==> src/rtl/mux_rr_arbiter.sv <==
// mux_rr_arbiter: round-robin owner selection for a shared 8:1 data path.
// Picks one of eight requesters, drives the mux select, registers the chosen
// data word, and caps the length of each grant.
//
// Handshake: req[i] is a level request with no acknowledge. A grant lasts
// while req[sel] stays high, up to MAX_HOLD cycles (0 = unlimited). Every
// release goes through at least one IDLE cycle before the next grant.
// dout is meaningful only in cycles where dout_valid is high.
module mux_rr_arbiter #(
    parameter int W        = 8,
    parameter int MAX_HOLD = 16
) (
    input  logic           clk,
    input  logic           rst,
    input  logic [7:0]     req,
    input  logic [8*W-1:0] din,
    output logic [7:0]     gnt,
    output logic [2:0]     sel,
    output logic [W-1:0]   dout,
    output logic           dout_valid,
    output logic           busy
);

    localparam int CNT_W = (MAX_HOLD > 0) ? $clog2(MAX_HOLD + 1) : 1;
    localparam logic [CNT_W-1:0] CNT_CAP = (MAX_HOLD > 0) ? CNT_W'(MAX_HOLD - 1) : '0;
    localparam bit HAS_CAP = (MAX_HOLD > 0);

    typedef enum logic {
        S_IDLE  = 1'b0,
        S_GRANT = 1'b1
    } state_t;

    state_t           state_q, state_d;
    logic [2:0]       ptr_q, ptr_d;
    logic [2:0]       sel_q, sel_d;
    logic [7:0]       gnt_q, gnt_d;
    logic [CNT_W-1:0] cnt_q, cnt_d;
    logic [W-1:0]     dout_q, dout_d;
    logic             dv_q, dv_d;

    logic             win_found;
    logic [2:0]       win_idx;
    logic [2:0]       cand;
    logic             release_w;

    // Round-robin search: first set request starting at ptr, wrapping mod 8.
    always_comb begin
        win_found = 1'b0;
        win_idx   = ptr_q;
        cand      = ptr_q;
        for (int i = 0; i < 8; i++) begin
            cand = ptr_q + 3'(i);
            if (!win_found && req[cand]) begin
                win_found = 1'b1;
                win_idx   = cand;
            end
        end
    end

    // A grant ends when the owner drops its request or the hold cap is reached.
    always_comb begin
        release_w = (state_q == S_GRANT) &&
                    (!req[sel_q] || (HAS_CAP && (cnt_q == CNT_CAP)));
    end

    // State register.
    always_ff @(posedge clk or posedge rst) begin
        if (rst) begin
            state_q <= S_IDLE;
        end else begin
            state_q <= state_d;
        end
    end

    // Next-state logic, including the grant bookkeeping registers.
    always_comb begin
        state_d = state_q;
        ptr_d   = ptr_q;
        sel_d   = sel_q;
        gnt_d   = gnt_q;
        cnt_d   = cnt_q;
        case (state_q)
            S_IDLE: begin
                if (win_found) begin
                    state_d = S_GRANT;
                    sel_d   = win_idx;
                    gnt_d   = 8'b1 << win_idx;
                    cnt_d   = '0;
                end
            end
            S_GRANT: begin
                if (release_w) begin
                    state_d = S_IDLE;
                    gnt_d   = '0;
                    ptr_d   = sel_q + 3'd1;
                end else if (cnt_q != {CNT_W{1'b1}}) begin
                    cnt_d = cnt_q + CNT_W'(1);
                end
            end
            default: begin
                state_d = S_IDLE;
                gnt_d   = '0;
            end
        endcase
    end

    // Datapath next value: capture the owner's word while it is still requesting.
    always_comb begin
        dv_d   = (state_q == S_GRANT) && req[sel_q];
        dout_d = dout_q;
        if (dv_d) begin
            dout_d = din[sel_q*W +: W];
        end
    end

    // Grant bookkeeping and datapath registers.
    always_ff @(posedge clk or posedge rst) begin
        if (rst) begin
            ptr_q  <= '0;
            sel_q  <= '0;
            gnt_q  <= '0;
            cnt_q  <= '0;
            dout_q <= '0;
            dv_q   <= 1'b0;
        end else begin
            ptr_q  <= ptr_d;
            sel_q  <= sel_d;
            gnt_q  <= gnt_d;
            cnt_q  <= cnt_d;
            dout_q <= dout_d;
            dv_q   <= dv_d;
        end
    end

    // Outputs: all driven straight from registers.
    always_comb begin
        gnt        = gnt_q;
        sel        = sel_q;
        dout       = dout_q;
        dout_valid = dv_q;
        busy       = (state_q == S_GRANT);
    end

endmodule
==> config.mk <==
export PLATFORM = asap7
export DESIGN_NAME = mux_rr_arbiter
export DESIGN_NICKNAME = d
export VERILOG_FILES = /design/src/rtl/mux_rr_arbiter.sv
export SDC_FILE = /design/constraint.sdc
export NUM_CORES = 1
export LEC_CHECK = 0
export BUFFER_PORTS_ARGS = -buffer_cell BUFx2_ASAP7_75t_R
export CAP_MARGIN = 20
export CORE_MARGIN = 1
export CORE_UTILIZATION = 55
export CORNER = WC
export DETAILED_ROUTE_END_ITERATION = 6
export PLACE_DENSITY = 0.83
export SLEW_MARGIN = 25
export SYNTH_ARGS = -nofsm -noshare
export SYNTH_HDL_FRONTEND = slang
export SYNTH_SLANG_ARGS = --single-unit
==> constraint.sdc <==
# times in ps, capacitances in fF
create_clock -name clk -period 720 [get_ports clk]
set_input_delay 144 -clock clk [delete_from_list [all_inputs] [get_ports clk]]
set_output_delay 144 -clock clk [all_outputs]
set_load 0.5 [all_outputs]
==> results.md, run 1 <==
- Status: finished clean
- Post-synthesis sequential area ratio: 22.6%
- Clock power share: 5.5%
- Tcrit/Tclk final: 97.6%
- Total Wirelength: 1110 µm
- Die extent in x: 11.4 µm
- Clk_skew: 6.87 ps
- Worst Setup End Kind: register
- Top cells by count, synth: INVx1 (69), OA211x2 (51), NAND2x1 (50)
- Synth warnings: 1
- WL M3: 540 µm
- Root buffer cell: BUFx2
- M4 WL: 151 µm
- Die area: 130 µm²
- Largest net degree at the start of global routing: 44
- Initial DRC Count: 109
- Final Hold Fails: 0
- Mean Syn Cell Area: 0.116 µm²
- Clock buffer depth: 2
- Die Ht: 11.4 µm
- Combinational Power Share: 80.2%
- Via density: 7.16
- Fin crit period: 703 ps
- Via count: 4281
- Main flop type after synthesis: DFFASRHQNx1
- Arrival time worst endpoint: 748 ps
- Leak Pwr: 543 nW
- Share of cells above drive strength 1: 40.8%
- Core Area: 85.8 µm²
- Placed Instances: 590
- Clk sinks: 29
- Crit path required time: 766 ps
- Peak VDD IR: 2.46 mV
- # fillers: 492
- Seq cells post-synth: 29
- Final ANT Viol Nets: 0
- Starting Density: 56.7%
- Hold Buf Count CTS: 0
- Setup_tns: 0 ps
- Final core utilization: 67.4%
- I/O pins: 95
- Max_cap viols: 0
- Library cells used by synthesis: 39
- Wl on M2: 370 µm
- Psw: 0.250 mW
- RSZ-0062 raised after global routing: no
- Finished Layout Cells: 598
- Sequential share of power: 14.3%
- First-pass GRT wire length: 1810 µm
- Number of core rows: 34
- Post-synth ARST share: 100%
- Area growth syn-to-layout: 18.9%
- Pwr per Cell Area: 8920 nW/µm²
- Most numerous cell in the Yosys netlist: INVx1
- Final count of pins violating max slew: 0
- Drt wl/cell: 1.86 µm
- Vias in the first global route: 4055
- Fmax: 1.42 GHz
- Antenna diode count: 0
- Clock transition at the registers of the reported paths: 43 ps
- Cell accounting for the most synthesized area: DFFASRHQNx1
- H-tree levels: 2
- GPL Wtd Cong: 0.641
- Worst-Skew Late Latency: 74 ps
- Postcts setup bufs: 0
- Synthesized netlist cell count: 420
- Num CTS Buffers: 5
- Worst slew pin tran: 187 ps
- Global route total overflow: 0
- Dpl hpwl: 933 µm
- Nets@finish: 603
- Critical Path Fanout Max: 27
- Overall Global Routing Usage: 10.8%
- P_int: 0.265 mW
- Post-Syn Area: 48.6 µm²
- Synth top area share: 22.6%
- Critical Path Start Type: register
- Switch share: 48.5%
- # setup viols final: 0
- CTS tree: built
- PostCTS Resize Cnt: 0
- DRC violations left: 0
- Synth area leaders: DFFASRHQNx1 (23%), OA211x2 (12%), NAND2x1 (9.0%), OR3x1 (6.7%), INVx1 (6.2%)
- Hold/Removal Path Class: register to register
- Buffers added on ports: 94
- Relative slew slack: 41.7%
- Kind of critical path: register to register
- Drt pass-1 iters: 4
worst max-delay path: stages (launching register included):
cell         delay [ps]
DFFASRHQNx1         132
BUFx6f               61
NAND2x1              35
OA21x2               44
AOI211x1             52
AOI211x1             82
AND5x1               99
OR4x1                48
AND3x1               64
AO32x1               47
cell type report:
| cell class | instances | area (µm²) | share of cell area (%) |
|---|---|---|---|
| Multi-Input combinational cell | 288 | 31.8 | 55.0 |
| Sequential cell | 29 | 11.0 | 19.0 |
| Timing Repair Buffer | 106 | 7.81 | 13.5 |
| Inverter | 70 | 3.09 | 5.35 |
| Tap cell | 68 | 1.98 | 3.43 |
| Tie cell | 29 | 1.27 | 2.20 |
| Clock buffer | 8 | 0.846 | 1.46 |
logic make-up (layout without fill, tap and decap cells):
group	count (synthesis)	after routing	synth area share, %
AOI/OAI and AO/OA	126	126	32.0
xor gates and xnor gates	7	7	2.34
buffers and inverters	102	184	11.9
DFF	29	29	22.6
other	1	29	0.0900
and+or+nand+nor	155	155	31.0
sequential cells by signal, indices dropped and copies added (netlist names):
name and flops:
ptr_q 3, gnt 8, dout_valid 1, sel 3, dout 8, busy 1, cnt_q 5
power by group through the flow:
stage | clock network (mW) | registers, mW | logic (mW)
global placement | 0 | 0.0742 | 0.400
CTS | 0.0283 | 0.0736 | 0.409
floorplan | 0 | 0.0657 | 0.375
detailed placement | 0 | 0.0743 | 0.409
finish | 0.0282 | 0.0737 | 0.414
global route | 0.0297 | 0.0748 | 0.430
final timing paths:
check | from | end | slack (ps) | depth (start not counted)
worst max-delay path | ptr_q[1]$_DFFE_PP0P_ | gnt[6]$_DFFE_PP0P_ | 17 | 9
worst min-delay path | dout[0]$_DFFE_PP0P_ | dout[0]$_DFFE_PP0P_ | 84 | 1
worst max register to register | ptr_q[1]$_DFFE_PP0P_ | gnt[6]$_DFFE_PP0P_ | 17 | 9
worst min register to register | dout[0]$_DFFE_PP0P_ | dout[0]$_DFFE_PP0P_ | 84 | 1
max in group asynchronous | rst | dout[4]$_DFFE_PP0P_ | 563 | 2
min in group asynchronous | rst | dout[0]$_DFFE_PP0P_ | 108 | 2
per-layer routing:
layer	up-vias	global-route usage, %	part of all wire, %
M4	54	3.45	14
M1	1666	-	-
M5	0	3.94	4.6
M3	335	21.5	49
M2	2226	23.9	33
M7	-	0	0
M6	0	0	0
placed cells by master (no fill, tap or decap), drive strengths merged, types with 5 or more instances in the layout:
| master | Yosys | final |
|---|---|---|
| AND2 | 16 | 16 |
| AND3 | 13 | 13 |
| AND4 | 5 | 5 |
| AO21 | 10 | 10 |
| AO211 | 5 | 5 |
| AO32 | 12 | 12 |
| AOI21 | 13 | 13 |
| AOI211 | 5 | 5 |
| BUF | 32 | 114 |
| DFFASRHQN | 29 | 29 |
| INV | 70 | 70 |
| NAND2 | 51 | 51 |
| NOR2 | 5 | 5 |
| NOR3 | 13 | 13 |
| OA21 | 13 | 13 |
| OA211 | 51 | 51 |
| OAI21 | 7 | 7 |
| OR3 | 37 | 37 |
| TIEHI | 1 | 29 |
| XNOR2 | 6 | 6 |
stage by stage:
step	hold slack [ps]	power, mW	instance area (µm²)	setup slack [ps]
floorplan	80.2	0.440	49.8	84.7
global placement	83.3	0.474	56.9	50.8
detailed placement	84.1	0.483	56.9	39.0
CTS	84.4	0.511	57.8	30.6
global route	87.0	0.534	57.8	9.25
finish	84.2	0.515	57.8	17.4
No activity file was read; power rests on OpenSTA's default activity.
==> run 2: changes to the inputs <==
- CELL_PAD_IN_SITES_DETAIL_PLACEMENT: not set -> 1
- CELL_PAD_IN_SITES_GLOBAL_PLACEMENT: not set -> 1
- CORE_UTILIZATION: 55 -> 42
- CTS_CLUSTER_DIAMETER: not set -> 15
- PLACE_DENSITY: 0.83 -> not set
- PLACE_DENSITY_LB_ADDON: not set -> 0.1
- SETUP_SLACK_MARGIN: not set -> 10.0
==> results.md, run 2 (synthesis results as in run 1) <==
- Status: finished clean
- Buffers added on ports: 94
- Die extent in x: 12.8 µm
- CP endpoint: gnt[1]$_DFFE_PP0P_
- Clk_skew: 4.42 ps
- Clk sinks: 29
- Arrival time worst endpoint: 726 ps
- Worst-Skew Late Latency: 76 ps
- # setup viols final: 0
- Core Area: 113 µm²
- Nets@finish: 604
- Vias in the first global route: 4125
- Highest metal used: M5
- Worst hold slack: 83.4 ps
- DRC violations left: 0
- Worst reg2reg path depth: 9
- Initial DRC Count: 100
- Worst slew pin tran: 194 ps
- Most common cell after layout, fill and taps aside: BUFx2
- Share of cells above drive strength 1: 40.9%
- Hold/Removal Path Class: register to register
- GPL Wtd Cong: 0.554
- Peak VDD IR: 3.03 mV
- Wl on M2: 476 µm
- H-tree levels: 2
- Critical Path Start Type: register
- Critical Path Source: ptr_q[1]$_DFFE_PP0P_
- Total Wirelength: 1230 µm
- Number of core rows: 39
- Largest net degree at the start of global routing: 68
- R2R Path Start: ptr_q[1]$_DFFE_PP0P_
- PostCTS Resize Cnt: 0
- Die Ht: 12.8 µm
- Fin crit period: 680 ps
- Root buffer cell: BUFx4
- Postcts setup bufs: 0
- Antenna diode count: 0
- Starting Density: 43.2%
- I/O pins: 95
- Fmax: 1.47 GHz
- Worst hold start: dout[1]$_DFFE_PP0P_
- Pwr per Cell Area: 8860 nW/µm²
- Area growth syn-to-layout: 19.5%
- Global route total overflow: 0
- Max_cap viols: 0
- Relative slew slack: 39.5%
- RR Endpoint: gnt[1]$_DFFE_PP0P_
- Hold Buf Count CTS: 0
- Die area: 163 µm²
- Kind of critical path: register to register
- Area post-placement: 57.3 µm²
- Via density: 6.94
- CTS tree: built
- Num CTS Buffers: 5
- Final Hold Fails: 0
- Final core utilization: 51.6%
- RSZ-0062 raised after global routing: no
- Clock transition at the registers of the reported paths: 28 ps
- Worst Setup End Kind: register
- Clock buffer depth: 2
- Final count of pins violating max slew: 0
- Finished Layout Cells: 609
- Drt pass-1 iters: 3
- Overall Global Routing Usage: 9.19%
- Leak Pwr: 542 nW
- Design area: 58.1 µm²
- Critical Path Fanout Max: 31
- Flop2flop setup slack: 40 ps
- Most frequent cells in the layout: BUFx2 (107), INVx1 (68), OA211x2 (51)
- First-pass GRT wire length: 1960 µm
- M4 WL: 85 µm
- Placed Instances: 600
- WL M3: 581 µm
- Drt wl/cell: 2.01 µm
- Dpl hpwl: 1020 µm
- Final ANT Viol Nets: 0
- Tcrit/Tclk final: 94.5%
- Crit path required time: 766 ps
- Via count: 4227
- Setup_tns: 0 ps
-- run 2: changes by cell type in the layout (fill, tap and decap cells not counted), sizes merged --
cell / previous run / this run
BUF: 114 / 115
-- run 2: worst max-delay path: stages, from the launching register on --
cell         delay [ps]
DFFASRHQNx1         125
BUFx6f               64
NAND2x1              41
OA211x2              60
OR3x1                46
AND4x1               73
AND5x1               87
OR5x1                46
AND4x1               58
AO32x1               45
-- run 2: worst min-delay path by stage --
stage | to | cells past startpoint
floorplan | cnt_q[3]$_DFFE_PP0P_ | 1
global placement | cnt_q[3]$_DFFE_PP0P_ | 1
detailed placement | cnt_q[3]$_DFFE_PP0P_ | 1
CTS | cnt_q[3]$_DFFE_PP0P_ | 1
global route | cnt_q[3]$_DFFE_PP0P_ | 1
finish | dout[1]$_DFFE_PP0P_ | 1
-- run 2: layer usage --
metal	GRT usage (%)	vias up
M1	-	1668
M2	20.7	2286
M3	18.0	213
M4	1.77	60
M5	4.69	0
M6	0	0
M7	0	-
-- run 2: stage by stage --
stage / worst slack [ps] / power (mW)
2_1_floorplan: 84.7 / 0.440
3_3_place_gp: 48.1 / 0.484
3_5_place_dp: 37.7 / 0.489
4_1_cts: 34.7 / 0.514
5_1_grt: 16.0 / 0.540
6_report: 39.9 / 0.515
-- run 2: power by group --
group	internal (mW)	switching [mW]	total [mW]	leakage (nW)
clock network	0.0129	0.0119	0.0248	11.1
logic	0.195	0.221	0.417	465
registers	0.0557	0.0174	0.0731	66.2
-- run 2: final cells by class --
class | instances | area (µm²)
Multi-Input combinational cell | 288 | 31.8
Fill cell | 884 | 54.5
Clock buffer | 8 | 0.729
Tie cell | 29 | 1.27
Tap cell | 78 | 2.27
Sequential cell | 29 | 11.0
Inverter | 70 | 3.09
Timing Repair Buffer | 107 | 7.93
==> run 3: changes to the inputs <==
- BUFFER_PORTS_ARGS: -buffer_cell BUFx2_ASAP7_75t_R -> -buffer_cell BUFx4_ASAP7_75t_R
==> results.md, run 3 (synthesis results as in run 1) <==
- Leak Pwr: 620 nW
- Design area: 60.9 µm²
- CTS tree: built
- Overall Global Routing Usage: 9.44%
- Worst Setup End Kind: register
- GPL Wtd Cong: 0.542
- Nets@finish: 602
- Worst reg2reg path depth: 9
- Global route total overflow: 0
- Critical Path Start Type: register
- Starting Density: 43.2%
- Worst slew pin tran: 194 ps
- Worst-Skew Late Latency: 77 ps
- Kind of critical path: register to register
- Arrival time worst endpoint: 727 ps
- Buffers added on ports: 94
- Worst hold slack: 84.0 ps
- Relative slew slack: 39.4%
- Num CTS Buffers: 5
- Postcts setup bufs: 0
- H-tree levels: 2
- Antenna diode count: 0
- Hold path depth: 1
- # fillers: 872
- Max incr delay on CP: 110 ps
- CP max stage cell: DFFASRHQNx1
- Area post-placement: 59.9 µm²
- Die Ht: 12.8 µm
- Most frequent cells in the layout: BUFx4 (99), INVx1 (68), OA211x2 (51)
- Most common cell after layout, fill and taps aside: BUFx4
- Largest net degree at the start of global routing: 68
- Crit path required time: 769 ps
- Placed Instances: 599
- Drt wl/cell: 2.05 µm
- Initial DRC Count: 103
- Share of cells above drive strength 1: 40.6%
- Clk_skew: 3.87 ps
- Drt pass-1 iters: 3
- Die extent in x: 12.8 µm
- I/O pins: 95
- Number of core rows: 39
- Pwr per Cell Area: 8710 nW/µm²
- Total Wirelength: 1240 µm
- Clock transition at the registers of the reported paths: 29 ps
- # setup viols final: 0
- DRC violations left: 0
- Worst path cell trace: BUFx6f, NAND2x1, OA211x2, OR3x1, AND4x1, AND5x1, OR5x1, AND4x1, AO32x1
- PostCTS Resize Cnt: 0
- Root buffer cell: BUFx4
- Tcrit/Tclk final: 94.1%
- Area of the multi-input gates: 31.8 µm²
- Hold Buf Count CTS: 0
- Fin crit period: 678 ps
- Final ANT Viol Nets: 0
- Area growth syn-to-layout: 25.4%
- Dpl hpwl: 1050 µm
- Max_cap viols: 0
- Fmax: 1.48 GHz
- Vias in the first global route: 4150
- Via density: 6.98
- Power, Total: 0.531 mW
- Post-placement worst setup slack: 46.0 ps
- First-pass GRT wire length: 2010 µm
- Register area: 11.0 µm²
- Final core utilization: 54.1%
- Hold/Removal Path Class: register to register
- Setup_tns: 0 ps
- Peak VDD IR: 3.96 mV
- Setup WS post-layout: 42.2 ps
- RSZ-0062 raised after global routing: no
- Final count of pins violating max slew: 0
- Clock buffer depth: 2
- Core Area: 113 µm²
- Via count: 4235
- Critical Path Fanout Max: 33
- Crit path top cell by count: AND4x1
- Status: finished clean
- Clk sinks: 29
- Final Hold Fails: 0
- Die area: 163 µm²
- Finished Layout Cells: 607
run 3: changes by cell type in the layout (fill, tap and decap cells not counted), sizes merged:
cell	before	now
BUF	115	113
run 3: per-layer routing:
metal  global-route usage (%)  vias to the layer above  wire [µm]
M1                          -                     1666          -
M2                       21.1                     2285        484
M3                       18.8                      223        595
M4                       2.11                       61         86
M5                       4.24                        0         77
M6                          0                        0          0
M7                          0                        -          0
run 3: path summary, 6_finish.rpt:
check | endpoint | from | slack, ps
setup / recovery | gnt[0]$_DFFE_PP0P_ | ptr_q[1]$_DFFE_PP0P_ | 42
hold / removal | dout[4]$_DFFE_PP0P_ | dout[4]$_DFFE_PP0P_ | 84
setup reg to reg | gnt[0]$_DFFE_PP0P_ | ptr_q[1]$_DFFE_PP0P_ | 42
hold reg to reg | dout[4]$_DFFE_PP0P_ | dout[4]$_DFFE_PP0P_ | 84
max in group asynchronous | dout[3]$_DFFE_PP0P_ | rst | 553
min in group asynchronous | dout[0]$_DFFE_PP0P_ | rst | 122
run 3: layout make-up:
cell class	count	area share, %
Clock buffer	8	1.63
Inverter	70	5.07
Multi-Input combinational cell	288	52.2
Sequential cell	29	18.0
Tap cell	78	3.73
Tie cell	29	2.08
Timing Repair Buffer	105	17.3
run 3: critical path, delay by kind of cell, from the launching register on:
family,cells,cell delay (ps)
DFF,1,110
and+or+nand+nor,6,369
AOI/OAI and AO/OA,2,104
buffers and inverters,1,57
run 3: power breakdown:
group	internal, mW	switching [mW]	total, mW	leakage (nW)
Combinational	0.202	0.223	0.426	536
Sequential	0.0557	0.0164	0.0722	66.2
Clock	0.0199	0.0128	0.0327	17.7
Total	0.278	0.253	0.531	620
